[config.mk]
export PLATFORM = ihp-sg13g2
export DESIGN_NAME = mod_updn_cntr
export DESIGN_NICKNAME = d
export VERILOG_FILES = /design/src/rtl/mod_updn_cntr.sv
export SDC_FILE = /design/constraint.sdc
export NUM_CORES = 1
export LEC_CHECK = 0
export BUFFER_PORTS_ARGS = -buffer_cell sg13g2_buf_2
export CAP_MARGIN = 20
export CORE_AREA = 18 18 81 84
export CTS_BUF_LIST = sg13g2_buf_4
export CTS_CLUSTER_SIZE = 8
export DETAILED_ROUTE_END_ITERATION = 12
export DIE_AREA = 0 0 99 102
export PLACE_DENSITY = 0.71
export SYNTH_ARGS = -nofsm -noshare
export SYNTH_HDL_FRONTEND = slang
export SYNTH_SLANG_ARGS = --single-unit
[constraint.sdc]
create_clock -name clk -period 1.5 [get_ports clk]
set_input_delay 0.15 -clock clk [delete_from_list [all_inputs] [get_ports clk]]
set_output_delay 0.15 -clock clk [all_outputs]
set_load 0.02 [all_outputs]
[src/rtl/mod_updn_cntr.sv]
// Mod-n up/down counter with synchronous load, terminal-count pulse and saturating wrap tally.
// Latency: one cycle from any input to z/tc/wraps; all outputs registered.
// Backpressure: none; the counter steps on every enabled cycle. MOD_CNTR_SAT_EN selects boundary-hold mode.
module mod_updn_cntr #(
    parameter int n  = 32,
    parameter int WC = 8
) (
    input  logic                 clk,
    input  logic                 rst,
    input  logic                 en,
    input  logic                 up_dn,
    input  logic                 ld,
    input  logic [$clog2(n)-1:0] d,
    output logic [$clog2(n)-1:0] z,
    output logic                 tc,
    output logic [WC-1:0]        wraps
);

    localparam int W = $clog2(n);
    localparam logic [W-1:0] MAXV = W'(n - 1);

    logic [W-1:0] z_nxt;
    logic [W-1:0] z_inc;
    logic [W-1:0] z_dec;
    logic         tc_nxt;

    assign z_inc = z + W'(1);
    assign z_dec = z - W'(1);

    always_comb begin
        z_nxt  = z;
        tc_nxt = 1'b0;
        if (ld) begin
            // d can exceed n-1 only when n is not a power of two
            z_nxt = (d > MAXV) ? MAXV : d;
        end else if (en) begin
            if (up_dn) begin
                if (z == MAXV) begin
`ifdef MOD_CNTR_SAT_EN
                    z_nxt  = MAXV;
`else
                    z_nxt  = '0;
                    tc_nxt = 1'b1;
`endif
                end else begin
                    z_nxt = z_inc;
`ifdef MOD_CNTR_SAT_EN
                    tc_nxt = (z_inc == MAXV);
`endif
                end
            end else begin
                if (z == '0) begin
`ifdef MOD_CNTR_SAT_EN
                    z_nxt  = '0;
`else
                    z_nxt  = MAXV;
                    tc_nxt = 1'b1;
`endif
                end else begin
                    z_nxt = z_dec;
`ifdef MOD_CNTR_SAT_EN
                    tc_nxt = (z_dec == '0);
`endif
                end
            end
        end
    end

    always_ff @(posedge clk) begin
        if (rst) begin
            z     <= '0;
            tc    <= 1'b0;
            wraps <= '0;
        end else begin
            z  <= z_nxt;
            tc <= tc_nxt;
            if (ld) begin
                wraps <= '0;
            end else if (tc_nxt && (wraps != '1)) begin
                wraps <= wraps + WC'(1);
            end
        end
    end

endmodule

[ihp-sg13g2_excerpts/config.mk]
# From ihp-sg13g2/config.mk (excerpt)
# A value set with ?= is a default, which the design's own settings replace.
export DONT_USE_CELLS += \
sg13g2_lgcp_1 \
sg13g2_sighold \
sg13g2_slgcp_1 \
sg13g2_dfrbp_2
export IO_PLACER_V ?= Metal2
export IO_PLACER_H ?= Metal3
export CORE_MARGIN ?= 17.5
export PLACE_DENSITY ?= 0.65
export MIN_ROUTING_LAYER    ?= Metal2
export MAX_ROUTING_LAYER    ?= Metal5
[ihp-sg13g2_excerpts/tech.lef]
# From ihp-sg13g2/lef/sg13g2_tech.lef (excerpt)
LAYER Metal1
  TYPE ROUTING ;
  DIRECTION HORIZONTAL ;
  PITCH 0.42 ;
  WIDTH 0.16 ;
END Metal1
LAYER Metal2
  TYPE ROUTING ;
  DIRECTION VERTICAL ;
  PITCH 0.48 ;
  WIDTH 0.20 ;
END Metal2
LAYER Metal3
  TYPE ROUTING ;
  DIRECTION HORIZONTAL ;
  PITCH 0.42 ;
  WIDTH 0.20 ;
END Metal3
LAYER Metal4
  TYPE ROUTING ;
  DIRECTION VERTICAL ;
  PITCH 0.48 ;
  WIDTH 0.20 ;
END Metal4
LAYER Metal5
  TYPE ROUTING ;
  DIRECTION HORIZONTAL ;
  PITCH 0.42 ;
  WIDTH 0.20 ;
END Metal5
# From ihp-sg13g2/lef/sg13g2_stdcell.lef (excerpt)
SITE CoreSite
  CLASS CORE ;
  SIZE 0.48 BY 3.78 ;
END CoreSite
[ihp-sg13g2_excerpts/setRC.tcl]
# From ihp-sg13g2/setRC.tcl (excerpt)
# Resistance in kohm and capacitance in pF, per um of wire. Final timing uses extracted values instead.
set_layer_rc -layer Metal2 -resistance 2.53519E-03 -capacitance 1.69121E-04
set_layer_rc -layer Metal3 -resistance 1.54329E-03 -capacitance 1.82832E-04
set_layer_rc -layer Metal4 -resistance 6.31424E-04 -capacitance 1.66454E-04
set_layer_rc -layer Metal5 -resistance 6.84051E-04 -capacitance 8.57431E-05
set_wire_rc -signal -resistance 2.07259E-03 -capacitance 1.73072E-04
set_wire_rc -clock -resistance 2.48603E-03 -capacitance 1.44812E-04
[ihp-sg13g2_excerpts/cells.lib]
/* An excerpt, not the whole library; the values are those that the flow read. Cells: for some kinds
   of gate, the type with the most instances after synthesis of the first run. It also covers part
   of the worst setup path after synthesis of the first run. Some of that path's arcs have their
   delay table, with only the index points near the path's slews and loads. Of an arc's conditions,
   only those that set its delay on the path are kept. The other tables are samples, cut to their
   first index points. Everything else is left out. */
/* ihp-sg13g2/lib/sg13g2_stdcell_typ_1p20V_25C.lib */
library (sg13g2_stdcell_typ_1p20V_25C) {
  delay_model : table_lookup;
  capacitive_load_unit (1,pf);
  leakage_power_unit : "1pW";
  time_unit : "1ns";
  voltage_unit : "1V";
  nom_temperature : 25;
  nom_voltage : 1.2;
  operating_conditions (sg13g2_stdcell_typ_1p20V_25C) {
    process : 1;
    temperature : 25;
    voltage : 1.2;
  }
  lu_table_template (TIMING_DELAY_7x7ds1) {
    variable_1 : input_net_transition;
    variable_2 : total_output_net_capacitance;
  }
  power_lut_template (passive_POWER_7x1ds1) {
    variable_1 : input_transition_time;
  }
  cell (sg13g2_a22oi_1) {
    area : 10.8486;
    pin (Y) {
      direction : "output";
      function : "!((A1*A2)+(B1*B2))";
      timing () {
        related_pin : "A1";
        timing_sense : negative_unate;
        timing_type : combinational;
        when : "(A2 * B1)";
        cell_fall (TIMING_DELAY_7x7ds1) {
          index_1 ("0.0186, 0.0966");
          index_2 ("0.001, 0.0234");
          values ( \
            "0.0444888, 0.13967", \
            "0.0760862, 0.181709" \
          );
        }
      }
    }
    pin (A1) {
      direction : "input";
      capacitance : 0.00310361;
    }
    pin (A2) {
      direction : "input";
      capacitance : 0.00309569;
    }
    pin (B1) {
      direction : "input";
      capacitance : 0.00303787;
    }
    pin (B2) {
      direction : "input";
      capacitance : 0.00301539;
    }
  }
  cell (sg13g2_buf_4) {
    area : 14.5152;
    pin (X) {
      direction : "output";
      function : "A";
      timing () {
        related_pin : "A";
        timing_sense : positive_unate;
        timing_type : combinational;
        cell_fall (TIMING_DELAY_7x7ds1) {
          index_1 ("0.0966, 0.174, 0.3294");
          index_2 ("0.001, 0.0936, 0.156");
          values ( \
            "0.0998451, 0.165055, 0.200625", \
            "0.124525, 0.191821, 0.227359", \
            "0.159644, 0.231784, 0.267445" \
          );
        }
      }
    }
    pin (A) {
      direction : "input";
      capacitance : 0.00370215;
    }
  }
  cell (sg13g2_dfrbpq_1) {
    area : 48.9888;
    cell_leakage_power : 510.516;
    pin (Q) {
      direction : "output";
      function : "IQ";
      timing () {
        related_pin : "CLK";
        timing_sense : non_unate;
        timing_type : rising_edge;
        cell_rise (TIMING_DELAY_7x7ds1) {
          index_1 ("0.0186, 0.0966");
          index_2 ("0.039, 0.0648");
          values ( \
            "0.264872, 0.336742", \
            "0.303134, 0.374646" \
          );
        }
      }
    }
    pin (CLK) {
      direction : "input";
      capacitance : 0.00276968;
      internal_power () {
        rise_power (passive_POWER_7x1ds1) {
          index_1 ("0.0186, 0.0966, 0.174");
          values ( \
            "0.0110468, 0.0106605, 0.0106869" \
          );
        }
      }
    }
    pin (D) {
      direction : "input";
      capacitance : 0.00141962;
    }
    pin (RESET_B) {
      direction : "input";
      capacitance : 0.00508666;
    }
    ff (IQ,IQN) {
      clear : "RESET_B'";
      clocked_on : "CLK";
      next_state : "D";
    }
  }
  cell (sg13g2_mux2_1) {
    area : 18.144;
    pin (X) {
      direction : "output";
      function : "(!S*A0)+(S*A1)";
      timing () {
        related_pin : "S";
        timing_sense : negative_unate;
        timing_type : combinational;
        when : "(A0 * !A1)";
        cell_fall (TIMING_DELAY_7x7ds1) {
          index_1 ("0.0966, 0.174");
          index_2 ("0.001, 0.0234");
          values ( \
            "0.171992, 0.237997", \
            "0.193266, 0.259153" \
          );
        }
      }
    }
    pin (A0) {
      direction : "input";
      capacitance : 0.00278055;
    }
    pin (A1) {
      direction : "input";
      capacitance : 0.00288461;
    }
    pin (S) {
      direction : "input";
      capacitance : 0.00505031;
    }
  }
  cell (sg13g2_nor2_1) {
    area : 7.2576;
    cell_leakage_power : 82.9235;
    pin (Y) {
      direction : "output";
      function : "!(A+B)";
    }
    pin (A) {
      direction : "input";
      capacitance : 0.00304068;
    }
    pin (B) {
      direction : "input";
      capacitance : 0.00291906;
    }
  }
  cell (sg13g2_nor4_2) {
    area : 21.7728;
    pin (Y) {
      direction : "output";
      function : "!(A+B+C+D)";
      timing () {
        related_pin : "B";
        timing_sense : negative_unate;
        timing_type : combinational;
        cell_rise (TIMING_DELAY_7x7ds1) {
          index_1 ("0.0186, 0.0966, 0.174");
          index_2 ("0.001, 0.0468");
          values ( \
            "0.106402, 0.381209", \
            "0.131772, 0.407908", \
            "0.148284, 0.429142" \
          );
        }
      }
    }
    pin (A) {
      direction : "input";
      capacitance : 0.00575888;
    }
    pin (B) {
      direction : "input";
      capacitance : 0.00571716;
    }
    pin (C) {
      direction : "input";
      capacitance : 0.00567206;
    }
    pin (D) {
      direction : "input";
      capacitance : 0.00553397;
    }
  }
  cell (sg13g2_o21ai_1) {
    area : 9.072;
    cell_leakage_power : 126.64;
    pin (Y) {
      direction : "output";
      function : "!((A1+A2)*B1)";
    }
    pin (A1) {
      direction : "input";
      capacitance : 0.00337155;
    }
    pin (A2) {
      direction : "input";
      capacitance : 0.0033406;
    }
    pin (B1) {
      direction : "input";
      capacitance : 0.00320963;
    }
  }
}
After elaboration in Yosys (flattened, before gate mapping)
Index checks and enable logic that the tools add are counted.

Register bits: 14. Input bits: 10. Output and inout port bits: 14. Word-level logic and storage cells: 22.

Add/sub/neg operators: 3. Equal/unequal tests: 2. Multiplexer cells: 10. Reduce and logical (&&, ||, !) cells: 4.

Operator list (number): 5-bit 2-to-1 mux (5); 8-bit by 1-bit adder with 8-bit output, second input constant (1); 8-bit != test, second input constant (1); 5-bit by 1-bit adder with 5-bit output, second input constant (1); 5-bit equality test, second input constant (1); 5-bit logical NOT (1); 1-bit 2-to-1 mux (5); 5-bit by 1-bit subtractor with 5-bit output, second input constant (1); 2-bit nonzero test (1); 2-bit OR reduction (1); 1-bit logical AND (1).

Depth between registers and ports, before layout
Gate-level depths: netlist of the first run.

Depth in word-level cells: 6. Gate-level depth with buffers: 5. Gate-level depth less buffers: 4.

Worst setup path after synthesis of the first run
No wires, ideal clock.

Path type: register -> register. Start: reg z[0]. End: reg wraps[1]. Setup time: 122 ps. Arrival time: 1020 ps. Data required time: 1378 ps. Setup slack: 359 ps. Stages on the path, launching flop included: 6. Path buffers: 1. Clock period less this slack: 1141 ps. Path through: dfrbpq_1 -> and4_1 -> a22oi_1 -> buf_4 -> nor4_2 -> mux2_1.

Cells in the longest elaborated chain, start to end: 6.

RTL lines: start: declaration (RTL line 14) `output logic [$clog2(n)-1:0] z,`; start signal: assignment (RTL line 75) `z <= z_nxt;`; 5-bit equality test or 5-bit logical NOT (tied branches) (RTL line 38, 52); 1-bit 2-to-1 mux, on equally long branches (RTL line 38, 52); 1-bit 2-to-1 mux * (RTL line 37) `if (up_dn) begin`; 1-bit 2-to-1 mux * (RTL line 36) `end else if (en) begin`; 1-bit 2-to-1 mux * (RTL line 33) `if (ld) begin`; 1-bit logical AND * (RTL line 79) `end else if (tc_nxt && (wraps != '1)) begin`; end signal: assignment (RTL line 80) `wraps <= wraps + WC'(1);`; end: declaration (RTL line 16) `output logic [WC-1:0] wraps`.

Every way passes the cells marked *; elsewhere a longest branch is shown, timed or not. A chain may end at the register's enable or synchronous reset.

Final worst setup path of the first run
Start: reg z[0]. End: reg wraps[5].

The elaborated chain is that of the path after synthesis.

Use of the excerpt's cells after synthesis of the first run
Instances and area: dfrbpq_1 (number 14, area 685.8 um^2); o21ai_1 (number 10, area 90.7 um^2); nor2_1 (number 9, area 65.3 um^2); mux2_1 (number 5, area 90.7 um^2); nor4_2 (number 2, area 43.5 um^2); buf_4 (number 1, area 14.5 um^2); a22oi_1 (number 1, area 10.8 um^2); types not in the excerpt (19) (number 61, area 591.5 um^2); total (number 103, area 1593.0 um^2).

Cell delays on the worst setup path before layout of the first run
No wires, ideal clock.

Path type: register -> register. Clock arrival at the launching flip-flop: 0.0000 ns.

Arcs: dfrbpq_1 (pins CLK to Q, edge in and out rise to rise, slew at the input 0.0000 ns, fanout 7, output load 0.0450 pF, arc delay 0.2725 ns); and4_1 (pins A to X, edge in and out rise to rise, slew at the input 0.1897 ns, fanout 2, output load 0.0065 pF, arc delay 0.1931 ns); a22oi_1 (pins A1 to Y, edge in and out rise to fall, slew at the input 0.0556 ns, fanout 4, output load 0.0122 pF, arc delay 0.1094 ns); buf_4 (pins A to X, edge in and out fall to fall, slew at the input 0.1094 ns, fanout 10, output load 0.0352 pF, arc delay 0.1281 ns); nor4_2 (pins B to Y, edge in and out fall to rise, slew at the input 0.0438 ns, fanout 1, output load 0.0051 pF, arc delay 0.1392 ns); mux2_1 (pins S to X, edge in and out rise to fall, slew at the input 0.1108 ns, fanout 1, output load 0.0014 pF, arc delay 0.1772 ns).

Arrival time: 1.0195 ns. Data required time: 1.3782 ns. Setup slack: 0.3586 ns.

==> results of run 1 <==
==> cell families after synthesis <==
logic type                count (synthesis)
muxes                                     5
and+or+nand+nor                          50
xor gates and xnor gates                  6
other                                     1
AOI/OAI and AO/OA                        16
DFF                                      14
buffers and inverters                    11
==> state kept, by name, summed over array words and instances (netlist names) <==
signal  cells
wraps       8
tc          1
z           5
==> worst max-delay path, stage by stage, from the launching register on <==
cell and delay [ns]:
dfrbpq_1 0.25, nor4_2 0.20, a22oi_1 0.21, buf_1 0.18, buf_1 0.12, o21ai_1 0.11, and3_1 0.14
==> power groups by stage <==
stage / registers, mW / clock network [mW] / logic, mW
floorplan: 0.537 / 0 / 0.0429
global placement: 0.532 / 0 / 0.0758
detailed placement: 0.533 / 0 / 0.0781
CTS: 0.525 / 0.158 / 0.0784
global route: 0.525 / 0.172 / 0.0877
finish: 0.525 / 0.151 / 0.0781
==> worst min-delay path by stage <==
stage / start / endpoint / slack (ns)
final: rst / z[0] / 0.14
after global routing: d[3] / z[3] / 0.14
after CTS: rst / z[0] / 0.14
after detailed placement: rst / z[0] / 0.33
after global placement: d[3] / z[3] / 0.32
after floorplan: rst / z[0] / 0.20
==> metal layers <==
metal,global-route usage (%),vias to the layer above,routed length [um]
Metal1,-,442,-
Metal2,12.6,333,1820
Metal3,5.65,25,1080
Metal4,0,0,76
Metal5,0,-,0
==> cells in the mapped netlist, types with 3 or more instances <==
master / instances
nor3_1: 3
mux2_1: 5
inv_1: 8
o21ai_1: 10
nor2_1: 9
nor4_1: 3
and3_1: 3
and2_1: 3
nand3_1: 5
xor2_1: 4
nand2_1: 8
a21oi_1: 5
dfrbpq_1: 14
nand4_1: 4
==> metrics by stage <==
stage | hold slack [ns] | cell area [um^2] | utilization [%]
2_1_floorplan | 0.203 | 1690 | -
3_3_place_gp | 0.321 | 1900 | 47.3
3_5_place_dp | 0.330 | 1900 | 47.3
4_1_cts | 0.138 | 1940 | 48.4
5_1_grt | 0.144 | 1940 | 48.4
6_report | 0.140 | 1940 | 48.4
==> cell type report <==
cell class                      instances  area (um^2)
Inverter                                8         43.5
Clock buffer                            3         43.5
Multi-Input combinational cell         77          827
Fill cell                             249         2070
Tie cell                               14          102
Timing Repair Buffer                   27          238
Sequential cell                        14          686
==> impl_metrics.ini, run 1 <==
[run_status]
status = completed

[clock_network]
post_cts_resized = 0
cts.clk_slew.worst_paths_ns = 0.05
cts_buffers = 3
ctsRootBufferMaster = buf_4
htree_levels = 1
max-clock-path-buffers = 2
clk_latency_ns = 0.18
cts_hold_buf = 0
numClockSinks = 14
cts_tree = done
post_cts.repair.setup_buffers = 0

[sta]
max_slew_margin_pct = 84.6
setup_ws_ns = 0.193
fin_skew_ns = 0.00157
setup_tns_ns = 0
period_share_pct = 87.1
maxSlewViolCount = 0
finalSetupViolCount = 0
rsz0062_at_grt = no
fanout_violations = 0
hold_viol_final = 0
worst_pin_slew_ns = 0.387
period_minus_slack_ns = 1.31
fmax_mhz = 765

[critical_path]
worstSetupPathType = reg -> reg
worstSetupEndpointType = flip-flop
rr_startpoint = z[0]
worstSetupStartpointType = flip-flop
cp.arrival_ns = 1.37
r2r_end = wraps[5]
cp-startpoint = z[0]
worstPathMaxFanout = 7
crit_required_ns = 1.56
rrSetupSlack_ns = 0.19
ff2ff_path_depth = 6
crit_path_end = wraps[5]

[cells_and_area]
area_growth_pct = 21.8
n_antenna_cell = 0
nNetsFinal = 155
layout-drive-gt1-share_pct = 20.3
layout_common_cells = 23 x buf_2, 14 x dfrbpq_1, 14 x tiehi
finalNonFillerCells = 143
final_common_cell = buf_2

[die]
dieArea_mm2 = 0.0101
taps = 0
initial_core_util_pct = 39.7
fp.dieH_um = 102
rows = 17
num_io_pins = 24
die_width_um = 99
core_mm2 = 0.00401

[placed_design]
post-place-ws_ns = 0.211
dpl.hpwl_um = 2460
gp_congestion = 0.471
dp_cells = 140
io_buffers = 23

[power]
internal-power_mw = 0.621
p_leak_nw = 136
pwr-share-clk_pct = 20.0
seqPwrFrac_pct = 69.6
p_switching_mw = 0.133
comb_power_share_pct = 10.4
power_density_mw_per_mm2 = 389
switching_share_pct = 17.7
power_mw = 0.754
ir_drop_mv = 2.68

[synth]
yosys.area.top_type = dfrbpq_1
synthTopCellsByArea = dfrbpq_1 43%, mux2_1 5.7%, o21ai_1 5.7%
synthDistinctLibCells = 26
synth_xor_area_share_pct = 5.47
synth_seq_area_share_pct = 43.1
syn_area_mm2 = 0.00159
synth.avg_cell_area_um2 = 15.5
yosys.area_share.simple_pct = 31.5
synth_mux_area_share_pct = 5.69
synth-seq-cells = 14
synth_comb_area_leader = simple AND/OR/NAND/NOR gates
yosysTopAreaCellShare_pct = 43.1
syn-instance-count = 103
synthFlopType = dfrbpq_1
yosysWarnings = 1
synth_compound_area_share_pct = 9.22

[routing]
ant_nets = 0
first_iter_violations = 99
routed_wl_um = 2970
dr.pass1.iters = 4
viasPerCell = 5.59
route.detailed.drc = 0
num_vias = 800
wl_per_cell_um = 20.8

[global_routing]
gr-total-overflow = 0
grt_pass1_wl_um = 4770
grt_max_degree = 9
grt_antenna_before_repair = 0
grt_pass1_vias = 807
track_usage_pct = 4.38

[hold_path]
hp-class = in -> reg
min_path_cells = 2

[job]
max_cap_violations = 0
No activity file was read; power rests on OpenSTA's default activity.
==> run 2: changes to the inputs <==
--- a/config.mk
+++ b/config.mk
@@ -7,12 +7,13 @@
 export LEC_CHECK = 0
 export BUFFER_PORTS_ARGS = -buffer_cell sg13g2_buf_2
 export CAP_MARGIN = 20
-export CORE_AREA = 18 18 81 84
+export CORE_AREA = 35 35 98 101
 export CTS_BUF_LIST = sg13g2_buf_4
 export CTS_CLUSTER_SIZE = 8
 export DETAILED_ROUTE_END_ITERATION = 12
-export DIE_AREA = 0 0 99 102
+export DIE_AREA = 0 0 133 136
 export PLACE_DENSITY = 0.71
+export RECOVER_POWER = 50
 export SYNTH_ARGS = -nofsm -noshare
 export SYNTH_HDL_FRONTEND = slang
 export SYNTH_SLANG_ARGS = --single-unit
==> impl_metrics.ini, run 2 (same netlist as run 1, synthesis figures left out) <==
[run_status]
status = completed

[clock_network]
ctsRootBufferMaster = buf_4
cts_buffers = 3
post_cts_resized = 0
numClockSinks = 14
htree_levels = 1
cts.clk_slew.worst_paths_ns = 0.05
cts_hold_buf = 0
post_cts.repair.setup_buffers = 0
cts_tree = done
clk_latency_ns = 0.17
max-clock-path-buffers = 2

[global_routing]
grt_antenna_before_repair = 0
grtUsagemetal2_pct = 7.07
gr-total-overflow = 0
metal3_usage_pct = 3.81
globalRoutemetal4Util_pct = 0
grt_pass1_vias = 817
grt_pass1_wl_um = 5210
track_usage_pct = 2.62
grt_max_degree = 9
grt_busiest_layer = Metal2

[routing]
ant_nets = 0
wl_metal2_um = 2090
routed-wl-metal4_um = 27
route.detailed.drc = 0
num_vias = 798
wl_metal3_um = 1330
first_iter_violations = 35
routed_wl_um = 3440
wl_per_cell_um = 24.1
viasPerCell = 5.58
dr.pass1.iters = 3

[sta]
fanout_violations = 0
max_slew_margin_pct = 85.8
maxSlewViolCount = 0
fmax_mhz = 797
setup_tns_ns = 0
period_share_pct = 83.7
period_minus_slack_ns = 1.25
fin_hold_ws_ns = 0.140
rsz0062_at_grt = no
setup_ws_ns = 0.245
fin_skew_ns = 0.00123
worst_pin_slew_ns = 0.357
finalSetupViolCount = 0
hold_viol_final = 0

[critical_path]
crit_path_end = wraps[5]
cp-startpoint = z[0]
worstSetupStartpointType = flip-flop
rr_startpoint = z[0]
worstSetupPathType = reg -> reg
r2r_end = wraps[5]
worstPathCellList = nor4_2, a22oi_1, buf_1, buf_1, o21ai_1, and3_1
critPathMaxStageDelay_ns = 0.24
slowest_stage = dfrbpq_1
worstSetupEndpointType = flip-flop
worstPathMaxFanout = 7
ff2ff_path_depth = 6
cp.arrival_ns = 1.31
rrSetupSlack_ns = 0.25
crit_required_ns = 1.56
cpMostUsedCell = buf_1

[placed_design]
dpl.hpwl_um = 2890
gp_congestion = 0.469
post-place-ws_ns = 0.262
io_buffers = 23
place_area_mm2 = 0.00190

[cells_and_area]
nNetsFinal = 155
post-route-util_pct = 50.4
top_register = wraps
fin_area_mm2 = 0.00192
final_common_cell = buf_1
layout-drive-gt1-share_pct = 11.2
layout_common_cells = 17 x buf_1, 14 x dfrbpq_1, 14 x tiehi
n_antenna_cell = 0
reg_top3 = wraps x8, z x5, tc x1
area_growth_pct = 20.3
largest_reg_flops = 8

[power]
comb_power_share_pct = 10.3
internal-power_mw = 0.619
power_density_mw_per_mm2 = 393
seqPwrFrac_pct = 69.9
p_switching_mw = 0.133
p_leak_nw = 119
ir_drop_mv = 4.16
pwr-share-clk_pct = 19.8
switching_share_pct = 17.7

[die]
core_mm2 = 0.00380
taps = 0
num_io_pins = 24
rows = 16
dieArea_mm2 = 0.0181
initial_core_util_pct = 41.9
fp.dieH_um = 136
die_width_um = 133

[hold_path]
hp-class = in -> reg

[job]
max_cap_violations = 0
[run 2: layout make-up]
type	count	area, um^2
fill	249	1890
multi-input combinational	77	827
sequential	14	686
tie	14	102
inverter	8	43.5
timing repair buffer	27	214
clock buffer	3	43.5
[run 2: through the flow]
step           total power [mW]  instances
5_1_grt                   0.779        143
6_report                  0.752        143
4_1_cts                   0.763        143
3_5_place_dp              0.612        140
3_3_place_gp              0.610        140
2_1_floorplan             0.580        116
[run 2: power by group through the flow]
stage,combinational (mW),clock (mW),sequential [mW]
after detailed placement,0.0796,0,0.533
after CTS,0.0804,0.158,0.525
after global placement,0.0784,0,0.532
after global routing,0.0872,0.166,0.526
after floorplan,0.0429,0,0.537
final,0.0777,0.149,0.526
[run 2: worst min-delay path by stage]
stage,from,to,depth (start not counted)
CTS,d[3],z[3],3
detailed placement,d[3],z[3],3
floorplan,rst,z[0],1
global route,d[3],z[3],3
global placement,d[3],z[3],3
finish,d[3],z[3],3
[run 2: per-layer routing]
metal	part of all wire, %	vias to the layer above
Metal1	-	440
Metal2	61	347
Metal3	39	11
Metal4	0.78	0
Metal5	0	-
[run 2: critical path: cells and delay by family (launching register included)]
family | cells | cell delay, ns
flops | 1 | 0.24
compound gates | 2 | 0.29
simple gates | 2 | 0.32
buf+inv | 2 | 0.29
==> run 3: changes to the inputs <==
--- a/config.mk
+++ b/config.mk
@@ -12,7 +12,7 @@
 export CTS_CLUSTER_SIZE = 8
 export DETAILED_ROUTE_END_ITERATION = 12
 export DIE_AREA = 0 0 133 136
-export PLACE_DENSITY = 0.71
+export PLACE_DENSITY = 0.73
 export RECOVER_POWER = 50
 export SYNTH_ARGS = -nofsm -noshare
 export SYNTH_HDL_FRONTEND = slang
==> constraint.sdc (replaced) <==
create_clock -name clk -period 1.1 [get_ports clk]
set_input_delay 0.11 -clock clk [delete_from_list [all_inputs] [get_ports clk]]
set_output_delay 0.11 -clock clk [all_outputs]
set_load 0.02 [all_outputs]
==> impl_metrics.ini, run 3 (same netlist as run 1, synthesis figures left out) <==
[clock_network]
ctsRootBufferMaster = buf_4
cts_tree = done
max-clock-path-buffers = 2
numClockSinks = 14
cts_buffers = 3
cts_hold_buf = 0
cts.clk_slew.worst_paths_ns = 0.05
clk_latency_ns = 0.18
htree_levels = 1

[cells_and_area]
n_antenna_cell = 0
largest_reg_flops = 8
layout_common_cells = 19 x buf_1, 15 x buf_2, 14 x tiehi
top_register = wraps
reg_top3 = wraps x8, z x5, tc x1
post-route-util_pct = 52.9
finalNonFillerCells = 152
layout-drive-gt1-share_pct = 17.1
final_common_cell = buf_1
area_growth_pct = 26.3
nNetsFinal = 163

[die]
die_width_um = 133
dieArea_mm2 = 0.0181
num_io_pins = 24
taps = 0
core_mm2 = 0.00380
fp.dieH_um = 136
rows = 16
initial_core_util_pct = 41.9

[power]
pwr-share-clk_pct = 20.4
p_leak_nw = 119
comb_power_share_pct = 11.6
internal-power_mw = 0.858
ir_drop_mv = 6.88
p_switching_mw = 0.195
switching_share_pct = 18.5
seqPwrFrac_pct = 68.0
power_density_mw_per_mm2 = 523

[critical_path]
crit_required_ns = 1.17
slowest_stage = dfrbpq_2
worstSetupPathType = reg -> reg
worstPathCellList = and4_1, a22oi_1, buf_4, buf_2, or4_1, and3_1
critPathMaxStageDelay_ns = 0.21
cp.arrival_ns = 1.14
worstSetupStartpointType = flip-flop
path_buf_inv = 2
worstPathMaxFanout = 8
critPathTopFamily = simple AND/OR/NAND/NOR gates
worstSetupEndpointType = flip-flop

[sta]
maxSlewViolCount = 0
fmax_mhz = 932
worst_pin_slew_ns = 0.163
hold_viol_final = 0
fin_skew_ns = 0.000656
rsz0062_at_grt = yes
setup_ws_ns = 0.0266
finalSetupViolCount = 0
period_share_pct = 97.6
max_slew_margin_pct = 93.5
fanout_violations = 0
period_minus_slack_ns = 1.07

[global_routing]
grt_pass1_wl_um = 5200
grt_antenna_before_repair = 0
grt_pass1_vias = 827
grt_max_degree = 9
track_usage_pct = 2.61
gr-total-overflow = 0

[routing]
wl_metal3_um = 1470
routed_wl_um = 3530
wl_per_cell_um = 23.2
route.detailed.drc = 0
first_iter_violations = 49
viasPerCell = 5.51
num_vias = 837
routed-wl-metal4_um = 37
wl_metal2_um = 2020
ant_nets = 0
dr.pass1.iters = 4

[job]
max_cap_violations = 0

[run_status]
status = completed

[placed_design]
post-place-ws_ns = 0.0254
dpl.hpwl_um = 2930
dp_cells = 147
io_buffers = 23
gp_congestion = 0.482

[hold_path]
hp-class = in -> reg
==> run 3: final timing paths <==
kind / from / to / slack (ns) / cells past startpoint
max reg2reg: z[0] / wraps[6] / 0.03 / 6
min: rst / z[0] / 0.10 / 2
max: z[0] / wraps[6] / 0.03 / 6
min reg2reg: wraps[7] / wraps[7] / 0.35 / 2
==> run 3: cell type report <==
type | count | area (um^2)
fill | 228 | 1790
multi-input combinational | 77 | 838
sequential | 14 | 691
timing repair buffer | 35 | 288
tie | 14 | 102
clock buffer | 3 | 43.5
inverter | 8 | 43.5
clock inverter | 1 | 5.44
==> run 3: power groups by stage <==
stage          sequential (mW)  combinational, mW  clock (mW)
2_1_floorplan            0.736             0.0585           0
5_1_grt                  0.715              0.135       0.244
6_report                 0.716              0.122       0.215
3_3_place_gp             0.725              0.117           0
3_5_place_dp             0.726              0.121           0
4_1_cts                  0.715              0.121       0.226
==> run 3: metal layers <==
metal | vias up | global-route usage [%] | share of wire (%)
Metal5 | - | 0 | 0
Metal4 | 0 | 0 | 1.0
Metal3 | 6 | 3.97 | 42
Metal2 | 374 | 6.82 | 57
Metal1 | 457 | - | -
==> run 3: stage by stage <==
stage	setup TNS, ns	hold WS, ns	total power, mW	cell area, um^2
after floorplan	0	0.163	0.794	1690
after global placement	0	0.286	0.843	1960
after detailed placement	0	0.287	0.847	1960
after CTS	0	0.0954	1.06	2010
after global routing	-0.0284	0.110	1.09	2010
final	0	0.103	1.05	2010
==> run 3: timing repair <==
item	4_1_cts	5_1_grt
setup buffers	0	1
endpoints found under the setup margin	0	4
resized for setup	0	4
